$ cat config.mk
export PLATFORM = asap7
export DESIGN_NAME = wb_arbiter
export DESIGN_NICKNAME = d
export VERILOG_FILES = /design/src/rtl/wb_arbiter.sv
export SDC_FILE = /design/constraint.sdc
export NUM_CORES = 1
export LEC_CHECK = 0
export ABC_CLOCK_PERIOD_IN_PS = 260
export BUFFER_PORTS_ARGS = -buffer_cell BUFx2_ASAP7_75t_R
export CORE_MARGIN = 1.5
export CORE_UTILIZATION = 29
export CORNER = BC
export CTS_CLUSTER_SIZE = 14
export DETAILED_ROUTE_END_ITERATION = 12
export PLACE_DENSITY = 0.88
export SETUP_SLACK_MARGIN = 10.0
export SLEW_MARGIN = 5
export SYNTH_ARGS = -nofsm -noshare
export SYNTH_HDL_FRONTEND = slang
export SYNTH_SLANG_ARGS = --single-unit
$ cat constraint.sdc
# times in ps, capacitances in fF
create_clock -name arb_clk_i -period 260 [get_ports arb_clk_i]
set_clock_uncertainty 15 [all_clocks]
set_input_delay 26 -clock arb_clk_i [delete_from_list [all_inputs] [get_ports arb_clk_i]]
set_output_delay 26 -clock arb_clk_i [all_outputs]
set_load 3 [all_outputs]
$ cat src/rtl/wb_arbiter.sv
// Two-master round-robin Wishbone arbiter (m0 = fetch, m1 = load/store), no preemption.
// Define WB_ARBITER_TIMEOUT_EN to add a slave watchdog that errors out stalled transfers.
module wb_arbiter #(
  parameter int AW             = 32,
  parameter int DW             = 32,
  parameter int TIMEOUT_CYCLES = 255
) (
  input  logic            arb_clk_i,
  input  logic            arb_rst_i,
  input  logic            m0_cyc_i,
  input  logic            m0_stb_i,
  input  logic            m0_we_i,
  input  logic [AW-1:0]   m0_adr_i,
  input  logic [DW-1:0]   m0_dat_i,
  input  logic [DW/8-1:0] m0_sel_i,
  output logic            m0_ack_o,
  output logic            m0_err_o,
  output logic [DW-1:0]   m0_dat_o,
  input  logic            m1_cyc_i,
  input  logic            m1_stb_i,
  input  logic            m1_we_i,
  input  logic [AW-1:0]   m1_adr_i,
  input  logic [DW-1:0]   m1_dat_i,
  input  logic [DW/8-1:0] m1_sel_i,
  output logic            m1_ack_o,
  output logic            m1_err_o,
  output logic [DW-1:0]   m1_dat_o,
  output logic            s_cyc_o,
  output logic            s_stb_o,
  output logic            s_we_o,
  output logic [AW-1:0]   s_adr_o,
  output logic [DW-1:0]   s_dat_o,
  output logic [DW/8-1:0] s_sel_o,
  input  logic            s_ack_i,
  input  logic            s_err_i,
  input  logic [DW-1:0]   s_dat_i
);

  typedef enum logic [1:0] {IDLE, OWN0, OWN1} state_e;

  state_e            state_q;
  logic              lp_q;
  logic              own0, own1, own, to_hit;
  logic              mc, ms, mw;
  logic [AW-1:0]     ma;
  logic [DW-1:0]     md;
  logic [DW/8-1:0]   mse;

  if (TIMEOUT_CYCLES < 1 || TIMEOUT_CYCLES > 65535) begin : g_bad_timeout
    $error("wb_arbiter: TIMEOUT_CYCLES must be within 1..65535");
  end

  assign own0 = (state_q == OWN0);
  assign own1 = (state_q == OWN1);
  assign own  = own0 | own1;

`ifdef WB_ARBITER_TIMEOUT_EN
  localparam logic [15:0] TO_LIM = 16'(TIMEOUT_CYCLES);
  logic [15:0] to_q, to_d;

  assign to_hit = own && (to_q == TO_LIM);

  // Counter is zero throughout IDLE, so every grant starts from a clean count.
  always_comb begin
    to_d = to_q;
    if (!own || to_hit || s_ack_i || s_err_i) to_d = '0;
    else if (s_stb_o)                         to_d = to_q + 16'd1;
  end

  always_ff @(posedge arb_clk_i or negedge arb_rst_i) begin
    if (!arb_rst_i) to_q <= '0;
    else            to_q <= to_d;
  end
`else
  assign to_hit = 1'b0;
`endif

  always_comb begin
    if (own1) begin
      mc = m1_cyc_i; ms = m1_stb_i; mw = m1_we_i;
      ma = m1_adr_i; md = m1_dat_i; mse = m1_sel_i;
    end else begin
      mc = m0_cyc_i; ms = m0_stb_i; mw = m0_we_i;
      ma = m0_adr_i; md = m0_dat_i; mse = m0_sel_i;
    end
  end

  // State resets asynchronously, so all of these collapse to idle values with reset.
  assign s_cyc_o  = own & mc & ~to_hit;
  assign s_stb_o  = own & ms & ~to_hit;
  assign s_we_o   = own & mw;
  assign s_adr_o  = own ? ma  : '0;
  assign s_dat_o  = own ? md  : '0;
  assign s_sel_o  = own ? mse : '0;

  assign m0_ack_o = own0 & s_ack_i & ~to_hit;
  assign m0_err_o = own0 & (s_err_i | to_hit);
  assign m1_ack_o = own1 & s_ack_i & ~to_hit;
  assign m1_err_o = own1 & (s_err_i | to_hit);
  assign m0_dat_o = s_dat_i;
  assign m1_dat_o = s_dat_i;

  // lp_q tracks the last granted master; contention goes to the other one.
  always_ff @(posedge arb_clk_i or negedge arb_rst_i) begin
    if (!arb_rst_i) begin
      state_q <= IDLE;
      lp_q    <= 1'b1;
    end else begin
      case (state_q)
        IDLE: begin
          if (m0_cyc_i && (!m1_cyc_i || lp_q)) begin
            state_q <= OWN0;
            lp_q    <= 1'b0;
          end else if (m1_cyc_i) begin
            state_q <= OWN1;
            lp_q    <= 1'b1;
          end
        end
        OWN0:    if (!m0_cyc_i || to_hit) state_q <= IDLE;
        OWN1:    if (!m1_cyc_i || to_hit) state_q <= IDLE;
        default: state_q <= IDLE;
      endcase
    end
  end

endmodule
$ cat asap7_excerpts/config.mk
# From asap7/config.mk (excerpt)
# A value set with ?= is a default, which the design's own settings replace.
export DONT_USE_CELLS          = *x1p*_ASAP7* *xp*_ASAP7*
export DONT_USE_CELLS          += SDF* ICG*
export IO_PLACER_H             ?= M4
export IO_PLACER_V             ?= M5
export MIN_ROUTING_LAYER       ?= M2
export MIN_CLK_ROUTING_LAYER   ?= M4
export MAX_ROUTING_LAYER       ?= M7
$ cat asap7_excerpts/tech.lef
# From asap7/lef/asap7_tech_1x_201209.lef (excerpt)
LAYER M2
  TYPE ROUTING ;
  DIRECTION HORIZONTAL ;
  WIDTH 0.018 ;
  PITCH 0.045 0.036 ;
END M2
LAYER M3
  TYPE ROUTING ;
  DIRECTION VERTICAL ;
  PITCH 0.036 ;
  WIDTH 0.018 ;
END M3
LAYER M4
  TYPE ROUTING ;
  DIRECTION HORIZONTAL ;
  PITCH 0.048 ;
  WIDTH 0.024 ;
END M4
LAYER M5
  TYPE ROUTING ;
  DIRECTION VERTICAL ;
  PITCH 0.048 ;
  WIDTH 0.024 ;
END M5
LAYER M6
  TYPE ROUTING ;
  DIRECTION HORIZONTAL ;
  PITCH 0.064 ;
  WIDTH 0.032 ;
END M6
LAYER M7
  TYPE ROUTING ;
  DIRECTION VERTICAL ;
  PITCH 0.064 ;
  WIDTH 0.032 ;
  TYPE ROUTING ;
  DIRECTION VERTICAL ;
END M7
# From asap7/lef/asap7sc7p5t_28_R_1x_220121a.lef (excerpt)
SITE asap7sc7p5t
  CLASS CORE ;
  SIZE 0.054 BY 0.270 ;
END asap7sc7p5t
$ cat asap7_excerpts/setRC.tcl
# From asap7/setRC.tcl (excerpt)
# kohm/um and fF/um, for estimates until the routed wires are extracted.
set_layer_rc -layer M2 -resistance 4.62311E-02 -capacitance 1.84542E-01
set_layer_rc -layer M3 -resistance 3.63251E-02 -capacitance 1.53955E-01
set_layer_rc -layer M4 -resistance 2.03083E-02 -capacitance 1.89434E-01
set_layer_rc -layer M5 -resistance 1.93005E-02 -capacitance 1.71593E-01
set_layer_rc -layer M6 -resistance 1.18619E-02 -capacitance 1.76146E-01
set_layer_rc -layer M7 -resistance 1.25311E-02 -capacitance 1.47030E-01
set_wire_rc -signal -resistance 3.23151E-02 -capacitance 1.73323E-01
set_wire_rc -clock -resistance 5.13971E-02 -capacitance 1.44549E-01
$ cat asap7_excerpts/cells.lib
/* An excerpt, not the whole library; the values are those that the flow read. Cells: for some kinds
   of gate, the type with the most total area after synthesis of run 1. Some cells of the worst
   setup path after layout of run 1 are included. Delay tables are given for some arcs of that path.
   The other tables are samples, cut to their first index points. All files have the units and
   conditions of the first. Everything else is left out. */
/* asap7/lib/NLDM/asap7sc7p5t_AO_RVT_FF_nldm_211120.lib.gz */
library (asap7sc7p5t_AO_RVT_FF_nldm_211120) {
  delay_model : table_lookup;
  capacitive_load_unit (1,ff);
  leakage_power_unit : "1pW";
  time_unit : "1ps";
  voltage_unit : "1V";
  nom_temperature : 0;
  nom_voltage : 0.77;
  operating_conditions (PVT_0P77V_0C) {
    process : 1;
    temperature : 0;
    voltage : 0.77;
  }
  power_lut_template (power_template_7x7_x1) {
    variable_1 : input_transition_time;
    variable_2 : total_output_net_capacitance;
  }
  cell (AO22x2_ASAP7_75t_R) {
    area : 0.1458;
    leakage_power () {
      value : 123.291;
    }
    pin (Y) {
      direction : output;
      function : "(A1 * A2) + (B1 * B2)";
      internal_power () {
        related_pin : "B2";
        when : "(!A1 * !A2 * B1)";
        rise_power (power_template_7x7_x1) {
          index_1 ("5, 10");
          index_2 ("1.44, 2.88");
          values ( \
            "0.216476, 0.225806", \
            "0.209628, 0.218411" \
          );
        }
      }
    }
    pin (A1) {
      direction : input;
      capacitance : 0.572704;
    }
    pin (A2) {
      direction : input;
      capacitance : 0.622443;
    }
    pin (B1) {
      direction : input;
      capacitance : 0.609381;
    }
    pin (B2) {
      direction : input;
      capacitance : 0.648766;
    }
  }
}
/* asap7/lib/NLDM/asap7sc7p5t_INVBUF_RVT_FF_nldm_220122.lib.gz */
library (asap7sc7p5t_INVBUF_RVT_FF_nldm_211120) {
  lu_table_template (delay_template_7x7_x1) {
    variable_1 : input_net_transition;
    variable_2 : total_output_net_capacitance;
  }
  power_lut_template (power_template_7x7_x1) {
    variable_1 : input_transition_time;
    variable_2 : total_output_net_capacitance;
  }
  cell (BUFx2_ASAP7_75t_R) {
    area : 0.0729;
    leakage_power () {
      value : 86.9786;
    }
    pin (Y) {
      direction : output;
      function : "A";
      timing () {
        related_pin : "A";
        timing_sense : positive_unate;
        timing_type : combinational;
        cell_fall (delay_template_7x7_x1) {
          index_1 ("5, 10, 20, 40, 80, 160, 320");
          index_2 ("1.44, 2.88, 5.76, 11.52, 23.04, 46.08, 92.16");
          values ( \
            "13.3951, 15.6055, 19.421, 26.363, 39.8217, 66.6058, 120.096", \
            "15.033, 17.2451, 21.0313, 27.9712, 41.4448, 68.2199, 121.71", \
            "18.1586, 20.3794, 24.1683, 31.066, 44.5322, 71.325, 124.821", \
            "22.9131, 25.2633, 29.1814, 36.1697, 49.6531, 76.4239, 129.922", \
            "29.5341, 32.0679, 36.0939, 43.2757, 56.7233, 83.4518, 136.725", \
            "38.7051, 41.5085, 45.8997, 53.2235, 66.7106, 93.3994, 146.873", \
            "51.8613, 55.0698, 59.9474, 67.7138, 81.4166, 108.192, 161.789" \
          );
        }
      }
      internal_power () {
        related_pin : "A";
        rise_power (power_template_7x7_x1) {
          index_1 ("5, 10, 20");
          index_2 ("1.44, 2.88, 5.76");
          values ( \
            "0.225307, 0.235589, 0.246502", \
            "0.218563, 0.227516, 0.237905", \
            "0.212837, 0.219092, 0.224657" \
          );
        }
      }
    }
    pin (A) {
      direction : input;
      capacitance : 0.577042;
    }
  }
  cell (INVx2_ASAP7_75t_R) {
    area : 0.05832;
    pin (Y) {
      direction : output;
      function : "!A";
      timing () {
        related_pin : "A";
        timing_sense : negative_unate;
        timing_type : combinational;
        cell_fall (delay_template_7x7_x1) {
          index_1 ("5, 10, 20, 40, 80, 160, 320");
          index_2 ("1.44, 2.88, 5.76, 11.52, 23.04, 46.08, 92.16");
          values ( \
            "4.47426, 6.20442, 9.5891, 16.3103, 29.6125, 56.3383, 109.688", \
            "5.5889, 7.70026, 11.1566, 17.8942, 31.1912, 57.9566, 111.218", \
            "7.02784, 9.84565, 14.151, 21.0103, 34.3626, 60.9401, 114.352", \
            "8.81972, 12.6278, 18.3764, 26.9845, 40.8532, 67.3162, 120.692", \
            "10.8972, 15.9492, 23.5895, 35.3561, 52.8341, 80.2448, 133.61", \
            "13.0908, 19.7824, 30.0078, 45.5245, 69.041, 104.484, 160.105", \
            "14.6247, 23.7224, 37.5652, 58.4144, 90.0868, 136.842, 207.862" \
          );
        }
      }
    }
    pin (A) {
      direction : input;
      capacitance : 1.32045;
    }
  }
}
/* asap7/lib/NLDM/asap7sc7p5t_SIMPLE_RVT_FF_nldm_211120.lib.gz */
library (asap7sc7p5t_SIMPLE_RVT_FF_nldm_250407) {
  cell (AND3x1_ASAP7_75t_R) {
    area : 0.08748;
    cell_leakage_power : 64.4823;
    leakage_power () {
      value : 64.4823;
    }
    pin (Y) {
      direction : output;
      function : "(A * B * C)";
    }
    pin (A) {
      direction : input;
      capacitance : 0.653322;
    }
    pin (B) {
      direction : input;
      capacitance : 0.612447;
    }
    pin (C) {
      direction : input;
      capacitance : 0.645417;
    }
  }
}
/* asap7/lib/NLDM/asap7sc7p5t_SEQ_RVT_FF_nldm_220123.lib */
library (asap7sc7p5t_SEQ_RVT_FF_nldm_220123) {
  lu_table_template (delay_template_7x7) {
    variable_1 : input_net_transition;
    variable_2 : total_output_net_capacitance;
  }
  cell (DFFASRHQNx1_ASAP7_75t_R) {
    area : 0.37908;
    leakage_power () {
      value : 190.671;
    }
    pin (QN) {
      direction : output;
      function : "IQN";
      timing () {
        related_pin : "CLK";
        timing_sense : non_unate;
        timing_type : rising_edge;
        cell_rise (delay_template_7x7) {
          index_1 ("5, 10, 20, 40, 80, 160, 320");
          index_2 ("0.72, 1.44, 2.88, 5.76, 11.52, 23.04, 46.08");
          values ( \
            "36.9439, 40.4758, 46.3054, 55.9834, 72.4464, 103.23, 163.707", \
            "38.459, 42.001, 47.8334, 57.5094, 74.0094, 104.727, 165.441", \
            "41.1668, 44.7092, 50.5411, 60.2201, 76.7139, 107.432, 168.159", \
            "45.1073, 48.6359, 54.4694, 64.1477, 80.6348, 111.372, 172.001", \
            "50.24, 53.786, 59.6159, 69.2883, 85.7843, 116.456, 177.253", \
            "56.9003, 60.432, 66.263, 75.9417, 92.3965, 123.158, 183.723", \
            "64.9872, 68.507, 74.3301, 83.9773, 100.474, 131.281, 191.669" \
          );
        }
      }
    }
    pin (CLK) {
      direction : input;
      capacitance : 0.503152;
    }
    pin (D) {
      direction : input;
      capacitance : 0.623429;
    }
    pin (RESETN) {
      direction : input;
      capacitance : 0.802909;
    }
    pin (SETN) {
      direction : input;
      capacitance : 1.16446;
    }
    ff (IQN,IQNN) {
      clear : "!SETN";
      clocked_on : "CLK";
      next_state : "!D";
      preset : "!RESETN";
    }
  }
}
Use of the excerpt's cells after synthesis of run 1
instances and area
  cell              count  area (µm²)
  AO22x2            70     10.206
  BUFx2             64     4.666
  DFFASRHQNx1       3      1.137
  AND3x1            6      0.525
  INVx2             1      0.058
  other types (12)  26     2.916
  total             170    19.508

Worst setup path after layout of run 1, arc by arc
Loads are pin plus wire capacitance. Wire resistance can move a delay away from a plain table lookup.

start of the path
  path kind = register to output
  launch clock arrival = 24.5 ps

arcs
  cell         pins     edge in and out  input wire delay (ps)  input transition (ps)  load capacitance (fF)  arc delay (ps)
  DFFASRHQNx1  CLK->QN  rise->rise       0.0                    7.0                    6.73                   58.9
  INVx2        A->Y     rise->fall       1.2                    50.8                   2.53                   12.4
  AND2x6       B->Y     fall->fall       0.1                    16.5                   51.52                  26.4
  AO22x2       B1->Y    fall->fall       38.2                   125.0                  0.66                   41.3
  BUFx2        A->Y     fall->fall       0.1                    9.7                    3.50                   17.7

at the end point
  arrival = 221.4 ps
  data required time = 219.0 ps
  path slack = -2.4 ps

==> impl_metrics.json, run 1 <==
{
  "drcViolationCount": 0,
  "relSlewSlack": 0.576,
  "grt_usage": 0.0864,
  "routed_wirelength_um": 978,
  "first_iter_violations": 61,
  "ys_types": 17,
  "finalMaxSlewViolations": 0,
  "ant_nets": 0,
  "power.density_nw_per_um2": 14800,
  "cts_buffers": 3,
  "gp_congestion": 0.531,
  "worstPathMaxFanout": 71,
  "critical_path.slowest_cell": "DFFASRHQNx1",
  "worstPathArrival_ps": 221,
  "period_minus_slack_ps": 262,
  "die_h_um": 11.2,
  "synth_compound_area_frac": 0.546,
  "worst_pin_slew_ps": 136,
  "layout_setup_ws_ps": -2.43,
  "wire_per_inst_um": 2.59,
  "drv_cap": 0,
  "syn_avg_cell_area_um2": 0.115,
  "ios": 317,
  "cts_root_buffer": "BUFx2",
  "vias": 2436,
  "num_antenna_cells": 0,
  "rsz0062_at_grt": "no",
  "grt-ovfl-total": 0,
  "initial_core_util": 0.306,
  "worstSetupEndpointType": "output pin",
  "cts_buffer_depth": 2,
  "core_area_um2": 63.8,
  "cts.clk_slew.worst_paths_ps": 7,
  "synthXorXnorAreaFrac": 0,
  "syn_area_um2": 19.5,
  "drtPass1Iterations": 2,
  "cts_tree": "built",
  "max_stage_delay_ps": 59,
  "io_buffers": 220,
  "min_period_over_period": 1.01,
  "fin_cells": 378,
  "fmax_ghz": 3.81,
  "dp.final_hpwl_um": 870,
  "power_leakage_nw": 17.8,
  "hold_viol": 0,
  "pre_cts_ws_ps": 37.5,
  "synth-seq-area-share": 0.0583,
  "cp_data_required_time_ps": 219,
  "grt_pass1_wl_um": 1370,
  "status": "finished, violations left",
  "cp-start-kind": "register",
  "synth_comb_area_leader": "compound AO/OA/AOI/OAI gates",
  "cts_max_level": 1,
  "hold_ws_ps": 2.42,
  "rows": 29,
  "cp_top_family": "flip-flops",
  "crit_buf_inv": 2,
  "fin_nets": 499,
  "cts.sink_count": 3,
  "ir_drop_v": 0.00189,
  "final-setup-viol-count": 17,
  "ys_ff_latch": 3,
  "crit_chain": "INVx2, AND2x6, AO22x2, BUFx2",
  "worstSetupPathType": "register to output pin",
  "drive_gt1_frac": 0.947,
  "syn2layout_area_growth_pct": 61.4,
  "yosysWarningCount": 1,
  "synth_cells": 170,
  "fin_setup_tns_ps": -28.1,
  "violations": "negative setup slack",
  "dp.cells": 371,
  "hold_path.class": "input port to asynchronous set/reset pin",
  "synth_simple_gate_area_frac": 0.0553,
  "die_area_um2": 125,
  "synthAdderAreaFrac": 0,
  "viasPerCell": 6.44,
  "grt_pass1_vias": 2279,
  "clkLatencyLatePin_ps": 25,
  "die_x_um": 11.2,
  "power_mw": 0.467,
  "grt_start_max_net_pins": 72
}
sequential cells by signal (all words and copies together) (netlist names):
signal / count
lp_q: 1
state_q: 2
cell usage after synthesis (all sizes together):
cell	n	area, um^2
NAND2	1	0.0875
DFFASRHQN	3	1.14
AND3	6	0.525
AOI21	1	0.117
AO21	1	0.0875
OA211	1	0.117
TIEHI	1	0.0437
NOR2	1	0.0875
AND2	3	0.379
INV	2	0.146
BUF	79	6.44
AO22	71	10.3
worst register-to-register path: cells and delay by family (launching register included):
| kind | cells | stage delay, ps |
|---|---|---|
| AO/OA/AOI/OAI | 2 | 22 |
| flip-flops | 1 | 59 |
| AND/OR/NAND/NOR | 1 | 27 |
report_power, final:
| group | switching (mW) | leakage, nW | internal [mW] |
|---|---|---|---|
| Sequential | 0.00732 | 0.340 | 0.0227 |
| Combinational | 0.197 | 17.2 | 0.211 |
| Clock | 0.00876 | 0.174 | 0.0201 |
| Total | 0.213 | 17.8 | 0.254 |
layout make-up:
type	instances	area [um^2]
Timing Repair Buffer	223	16.3
Sequential cell	3	1.14
Tie cell	3	0.131
Inverter	2	0.146
Multi-Input combinational cell	85	11.8
Fill cell	332	32.4
Clock buffer	4	0.292
Tap cell	58	1.69
layout by cell type (no fill, tap or decap):
| cell type | n |
|---|---|
| AO22x2 | 70 |
| AND2x4 | 1 |
| BUFx6f | 1 |
| AND3x1 | 6 |
| AND2x6 | 1 |
| AOI21x1 | 1 |
| NAND2x1 | 1 |
| BUFx2 | 226 |
| INVx4 | 1 |
| NOR2x1 | 1 |
| INVx2 | 1 |
| OA211x2 | 1 |
| AO22x1 | 1 |
| TIEHIx1 | 3 |
| DFFASRHQNx1 | 3 |
| AO21x1 | 1 |
| AND2x2 | 1 |
logic make-up (layout without fill, tap and decap cells):
kind of cell,after synthesis,in the layout
buffers and inverters,81,229
and+or+nand+nor,11,11
DFF,3,3
AOI/OAI and AO/OA,74,74
other,1,3
worst paths after layout:
kind / depth (start not counted) / end / slack [ps] / start
max in group asynchronous: 3 / lp_q$_DFFE_PN1P_ / 209 / arb_rst_i
setup reg to reg: 3 / lp_q$_DFFE_PN1P_ / 123 / state_q[1]$_DFFE_PN0P_
hold / removal: 3 / state_q[0]$_DFFE_PN0P_ / 2 / arb_rst_i
min in group arb_clk_i: 3 / state_q[0]$_DFFE_PN0P_ / 4 / m0_cyc_i
hold reg to reg: 1 / lp_q$_DFFE_PN1P_ / 40 / lp_q$_DFFE_PN1P_
setup / recovery: 4 / s_dat_o[24] / -2 / state_q[1]$_DFFE_PN0P_
metrics by stage:
stage,util,area [um^2]
after global placement,0.484,30.9
after detailed placement,0.484,30.9
after CTS,0.491,31.3
after floorplan,-,19.6
final,0.493,31.5
after global routing,0.493,31.5
what timing repair did:
item | CTS | global route
gates resized for setup | 0 | 1
setup buffers | 0 | 1
hold buffers | 2 | 0
endpoints found under the setup margin | 0 | 65
hold endpoints to repair | 3 | 0
per-layer routing:
metal | routed length, um | vias up | GRT usage
M1 | - | 876 | -
M2 | 281 | 1076 | 0.153
M3 | 328 | 263 | 0.136
M4 | 188 | 181 | 0.0671
M5 | 159 | 36 | 0.0667
M6 | 20 | 4 | 0.0199
M7 | 0 | - | 0
(Power assumes the default switching activity.)
==> run 2: changes to the inputs <==
Settings changed: ABC_AREA from default to 1, CORE_UTILIZATION 29 to 35, PLACE_DENSITY 0.88 to 0.9.
==> run 2 against run 1 <==
The flow now finishes without violations. Area after synthesis is 36% higher. Critical path depth is 1 higher. Register-to-register slack worse by 11 ps. Power is 120% higher. First-iteration DRC count is 20% lower. Worst setup slack better by 19 ps. Sequential power is 44% higher. Core utilization is 4.7 points higher. Largest power group unchanged.
==> impl_metrics.json, run 2 <==
{
  "status": "completed",
  "syn_avg_cell_area_um2": 0.0832,
  "dp.final_hpwl_um": 923,
  "ant_nets": 0,
  "cts.clk_slew.worst_paths_ps": 7,
  "power_leakage_nw": 18.8,
  "largest_registers": "state_q: 2 flops, lp_q: 1 flops",
  "cts_buffer_depth": 2,
  "synth-seq-area-share": 0.0430,
  "fillers": 358,
  "syn_area_um2": 26.4,
  "largest_reg_flops": 2,
  "p_switching_mw": 0.577,
  "ctsResizeCount": 0,
  "swShare": 0.568,
  "pre_cts_ws_ps": 46.2,
  "die_area_um2": 137,
  "drive_gt1_frac": 0.495,
  "worstSetupPathType": "register to output pin",
  "dp.cells": 528,
  "layout_common_cells": "BUFx2, INVx1, OAI22x1, NOR2x1, NAND2x1",
  "m4WireLength_um": 149,
  "die_h_um": 11.7,
  "regMostFlops": "state_q",
  "worstPathMaxFanout": 36,
  "pwr-share-seq": 0.043,
  "cts_max_level": 1,
  "hold_viol": 0,
  "ys_ff_latch": 3,
  "final-setup-viol-count": 0,
  "rsz0062_at_grt": "no",
  "yosysWarningCount": 1,
  "ios": 317,
  "hold_ws_ps": 2.84,
  "grt_usage": 0.0843,
  "synthArstFlopShare": 1.00,
  "layout_setup_ws_ps": 16.7,
  "relSlewSlack": 0.727,
  "max_stage_delay_ps": 52,
  "grt_start_max_net_pins": 37,
  "drtPass1Iterations": 2,
  "worstPathArrival_ps": 202,
  "num_antenna_cells": 0,
  "cts_root_buffer": "BUFx2",
  "regArea_um2": 1.14,
  "grt-ovfl-total": 0,
  "die_x_um": 11.7,
  "cts.sink_count": 3,
  "routed_wirelength_um": 1020,
  "core_area_um2": 72.3,
  "wire_per_inst_um": 1.91,
  "vias": 3027,
  "yosys-top-cells-count": "INVx1, OAI22x1, BUFx2, BUFx6f",
  "synth_area_leader_cell": "OAI22x1",
  "synth_area_leaders": "OAI22x1, INVx1, BUFx2, BUFx6f, DFFASRHQNx1",
  "critical_path.slowest_cell": "DFFASRHQNx1",
  "first_iter_violations": 49,
  "rows": 31,
  "cp-start-kind": "register",
  "viasPerCell": 5.66,
  "initial_core_util": 0.366,
  "worst_pin_slew_ps": 87.5,
  "cp_data_required_time_ps": 219,
  "combPwrFrac": 0.929,
  "syn2layout_area_growth_pct": 47.7,
  "fin_setup_tns_ps": 0,
  "drcViolationCount": 0,
  "power.density_nw_per_um2": 26000,
  "grt_pass1_wl_um": 1490,
  "gp_congestion": 0.571,
  "fin_cells": 535,
  "cts_tree": "built",
  "hold_path.class": "input port to asynchronous set/reset pin",
  "drv_cap": 0,
  "final_common_cell": "BUFx2",
  "p_int_mw": 0.438,
  "crit_chain": "INVx1, NAND2x2, BUFx6f, OAI22x1, BUFx2",
  "synth_cells": 318,
  "clkLatencyLatePin_ps": 25,
  "synthFlopType": "DFFASRHQNx1",
  "grt_pass1_vias": 2940,
  "min_period_over_period": 0.936,
  "finalMaxSlewViolations": 0,
  "worstSetupEndpointType": "output pin",
  "multi_input_area_um2": 12.1,
  "ir_drop_v": 0.00749,
  "yosysMostFrequentCell": "INVx1",
  "fin_nets": 652,
  "period_minus_slack_ps": 243,
  "wl_m3_um": 388,
  "power_mw": 1.02,
  "io_buffers": 220,
  "m2Wirelength_um": 281,
  "ys_types": 13,
  "post-synth-top-area-fraction": 0.386,
  "cts_buffers": 3,
  "p_clk_frac": 0.029,
  "fmax_ghz": 4.11
}
-- run 2: through the flow --
stage | area [um^2] | util
4_1_cts | 39.0 | 0.539
3_5_place_dp | 38.5 | 0.533
2_1_floorplan | 26.5 | -
6_report | 39.1 | 0.540
3_3_place_gp | 38.5 | 0.533
5_1_grt | 39.1 | 0.540
-- run 2: cells by family after synthesis --
logic type      after synthesis  share of synthesized area
compound gates               74                      0.404
buf+inv                     226                      0.498
flops                         3                     0.0430
other cells                   1                    0.00165
simple gates                 14                     0.0535
-- run 2: critical path: cells and delay by family, from the launching register on --
| family | cells | cell delay [ps] |
|---|---|---|
| buffers and inverters | 3 | 69 |
| flip-flops | 1 | 52 |
| AO/OA/AOI/OAI | 1 | 18 |
| AND/OR/NAND/NOR | 1 | 14 |
-- run 2: repair_timing --
item,4_1_cts,5_1_grt
endpoints found under the setup margin,0,19
hold endpoints to repair,3,0
setup buffers,0,1
hold buffers,2,0
-- run 2: power groups by stage --
stage	logic [mW]	clock network, mW	registers [mW]
after global routing	0.979	0.0305	0.0439
after CTS	0.945	0.0292	0.0432
after floorplan	0.728	0	0.0420
after global placement	0.931	0	0.0428
final	0.943	0.0291	0.0432
after detailed placement	0.942	0	0.0434
-- run 2: area by class of cell --
cell class,count,share of cell area
Timing Repair Buffer,227,0.439
Multi-Input combinational cell,88,0.309
Inverter,148,0.166
Tap cell,62,0.0463
Sequential cell,3,0.0291
Clock buffer,4,0.00746
Tie cell,3,0.00336
-- run 2: routing by layer --
layer | global-route usage | share of wire | up-vias
M5 | 0.0681 | 0.17 | 36
M3 | 0.145 | 0.38 | 290
M2 | 0.151 | 0.28 | 1320
M7 | 0 | 0 | -
M6 | 0.0188 | 0.023 | 8
M1 | - | - | 1178
M4 | 0.0444 | 0.15 | 195
-- run 2: final timing paths --
check                                  startpoint                      to  slack, ps  cells past startpoint
setup / recovery           state_q[1]$_DFFE_PN0P_             s_adr_o[29]         17                      5
hold / removal                          arb_rst_i  state_q[1]$_DFFE_PN0P_          3                      3
setup reg to reg           state_q[0]$_DFFE_PN0P_  state_q[0]$_DFFE_PN0P_        112                      4
hold reg to reg                  lp_q$_DFFE_PN1P_        lp_q$_DFFE_PN1P_         38                      3
max in group asynchronous               arb_rst_i        lp_q$_DFFE_PN1P_        209                      3
min in group arb_clk_i                   m0_cyc_i        lp_q$_DFFE_PN1P_         10                      4
==> run 3: changes to the inputs <==
Settings changed: CAP_MARGIN from default to 15, PLACE_DENSITY 0.9 to 0.95.
==> run 3 against run 2 <==
First-iteration DRC count is 51% higher. Combinational power is 4.5% higher. Maximum frequency is 4.0% higher.
==> impl_metrics.json, run 3 (same netlist as run 2, synthesis figures left out) <==
{
  "cts_max_level": 1,
  "cp_data_required_time_ps": 219,
  "largest_registers": "state_q: 2 flops, lp_q: 1 flops",
  "hold_path.class": "input port to asynchronous set/reset pin",
  "power_leakage_nw": 19.8,
  "ant_nets": 0,
  "multi_input_area_um2": 12.1,
  "swShare": 0.557,
  "grt_pass1_wl_um": 1510,
  "min_period_over_period": 0.900,
  "finalMaxSlewViolations": 0,
  "cts.clk_slew.worst_paths_ps": 8,
  "worstSetupPathType": "register to output pin",
  "worstSetupEndpointType": "output pin",
  "regArea_um2": 1.14,
  "power.density_nw_per_um2": 26500,
  "drv_cap": 0,
  "wl_m3_um": 426,
  "critical_path.slowest_cell": "DFFASRHQNx1",
  "grt_start_max_net_pins": 73,
  "pwr-share-seq": 0.038,
  "rows": 31,
  "cp-start-kind": "register",
  "cts.sink_count": 3,
  "layout_common_cells": "BUFx2, INVx1, OAI22x1",
  "max_stage_delay_ps": 49,
  "relSlewSlack": 0.792,
  "worstPathArrival_ps": 193,
  "grt_usage": 0.0848,
  "hold_viol": 0,
  "ios": 317,
  "grt_pass1_vias": 3076,
  "grt-ovfl-total": 0,
  "die_area_um2": 137,
  "period_minus_slack_ps": 234,
  "final-setup-viol-count": 0,
  "ir_drop_v": 0.00910,
  "fin_util": 0.551,
  "die_h_um": 11.7,
  "crit_chain": "BUFx3, NAND2x2, BUFx6f, OAI22x1, BUFx2",
  "drive_gt1_frac": 0.502,
  "rsz0062_at_grt": "no",
  "final_common_cell": "BUFx2",
  "regMostFlops": "state_q",
  "worst_pin_slew_ps": 66.6,
  "num_antenna_cells": 0,
  "p_clk_frac": 0.029,
  "p_int_mw": 0.468,
  "worstPathMaxFanout": 17,
  "largest_reg_flops": 2,
  "fillers": 376,
  "vias": 3060,
  "fin_nets": 657,
  "m4WireLength_um": 151,
  "first_iter_violations": 74,
  "power_mw": 1.05,
  "dp.final_hpwl_um": 919,
  "fin_setup_tns_ps": 0,
  "wire_per_inst_um": 1.91,
  "combPwrFrac": 0.934,
  "status": "completed",
  "crit_buf_inv": 3,
  "drcViolationCount": 0,
  "p_switching_mw": 0.587,
  "core_area_um2": 72.3,
  "syn2layout_area_growth_pct": 50.6,
  "cts_buffer_depth": 2,
  "gp_congestion": 0.592,
  "routed_wirelength_um": 1030,
  "viasPerCell": 5.67,
  "cts_root_buffer": "BUFx2",
  "clkLatencyLatePin_ps": 26,
  "cp_top_family": "buffers and inverters",
  "io_buffers": 220,
  "cts_tree": "built",
  "die_x_um": 11.7,
  "fmax_ghz": 4.28,
  "initial_core_util": 0.366,
  "cts_buffers": 3,
  "m2Wirelength_um": 283,
  "drtPass1Iterations": 4
}
## run 3: cell types whose count changed in the layout (fill, tap and decap cells not counted)
cell,delta
BUFx16f,+1
BUFx2,-1
INVx2,+1
INVx1,-1
BUFx6f,+1
BUFx3,+4
## run 3: metrics by stage
step | instance area (um^2) | std cells | setup WS [ps] | hold WS, ps
CTS | 39.2 | 536 | 18.2 | 1.40
finish | 39.8 | 540 | 26.1 | 1.10
global route | 39.8 | 540 | 19.0 | 1.64
detailed placement | 38.8 | 530 | 45.6 | 7.29
global placement | 38.8 | 530 | 48.5 | 6.46
floorplan | 26.5 | 320 | 85.1 | -14.8
## run 3: worst min-delay path, cell delays in order
cell	delay (ps)
BUFx2	10
BUFx2	12
BUFx2	15
## run 3: final cells by class
| type | instances | share of cell area |
|---|---|---|
| Timing Repair Buffer | 232 | 0.449 |
| Multi-Input combinational cell | 88 | 0.303 |
| Inverter | 148 | 0.163 |
| Tap cell | 62 | 0.0454 |
| Sequential cell | 3 | 0.0286 |
| Clock buffer | 4 | 0.00732 |
| Tie cell | 3 | 0.00329 |
## run 3: path summary, 6_finish.rpt
| check | from | to | slack [ps] | depth (start not counted) |
|---|---|---|---|---|
| worst min-delay path | arb_rst_i | state_q[1]$_DFFE_PN0P_ | 1 | 3 |
| worst max-delay path | state_q[1]$_DFFE_PN0P_ | s_dat_o[15] | 26 | 5 |
| min in group arb_clk_i | m0_cyc_i | lp_q$_DFFE_PN1P_ | 9 | 4 |
| worst min register to register | lp_q$_DFFE_PN1P_ | lp_q$_DFFE_PN1P_ | 37 | 3 |
| max in group asynchronous | arb_rst_i | lp_q$_DFFE_PN1P_ | 211 | 3 |
| worst max register to register | state_q[0]$_DFFE_PN0P_ | state_q[0]$_DFFE_PN0P_ | 97 | 4 |
## run 3: routing by layer
layer | part of all wire | vias to the layer above | GRT usage
M1 | - | 1188 | -
M2 | 0.27 | 1361 | 0.146
M3 | 0.41 | 294 | 0.159
M4 | 0.15 | 179 | 0.0432
M5 | 0.14 | 34 | 0.0606
M6 | 0.019 | 4 | 0.0179
M7 | 0 | - | 0
## run 3: power by group through the flow
stage                     combinational (mW)  clock (mW)  sequential, mW
final                                  0.985      0.0301          0.0398
after global placement                 0.942           0          0.0423
after global routing                    1.02      0.0309          0.0404
after CTS                              0.958      0.0298          0.0426
after detailed placement               0.957           0          0.0429
after floorplan                        0.728           0          0.0420
## run 3: repair_timing
item	in CTS	in global routing
setup endpoints to repair	0	46
endpoints found under the hold margin	3	0
setup buffers	0	3
hold buffers	2	0
resized for setup	0	2
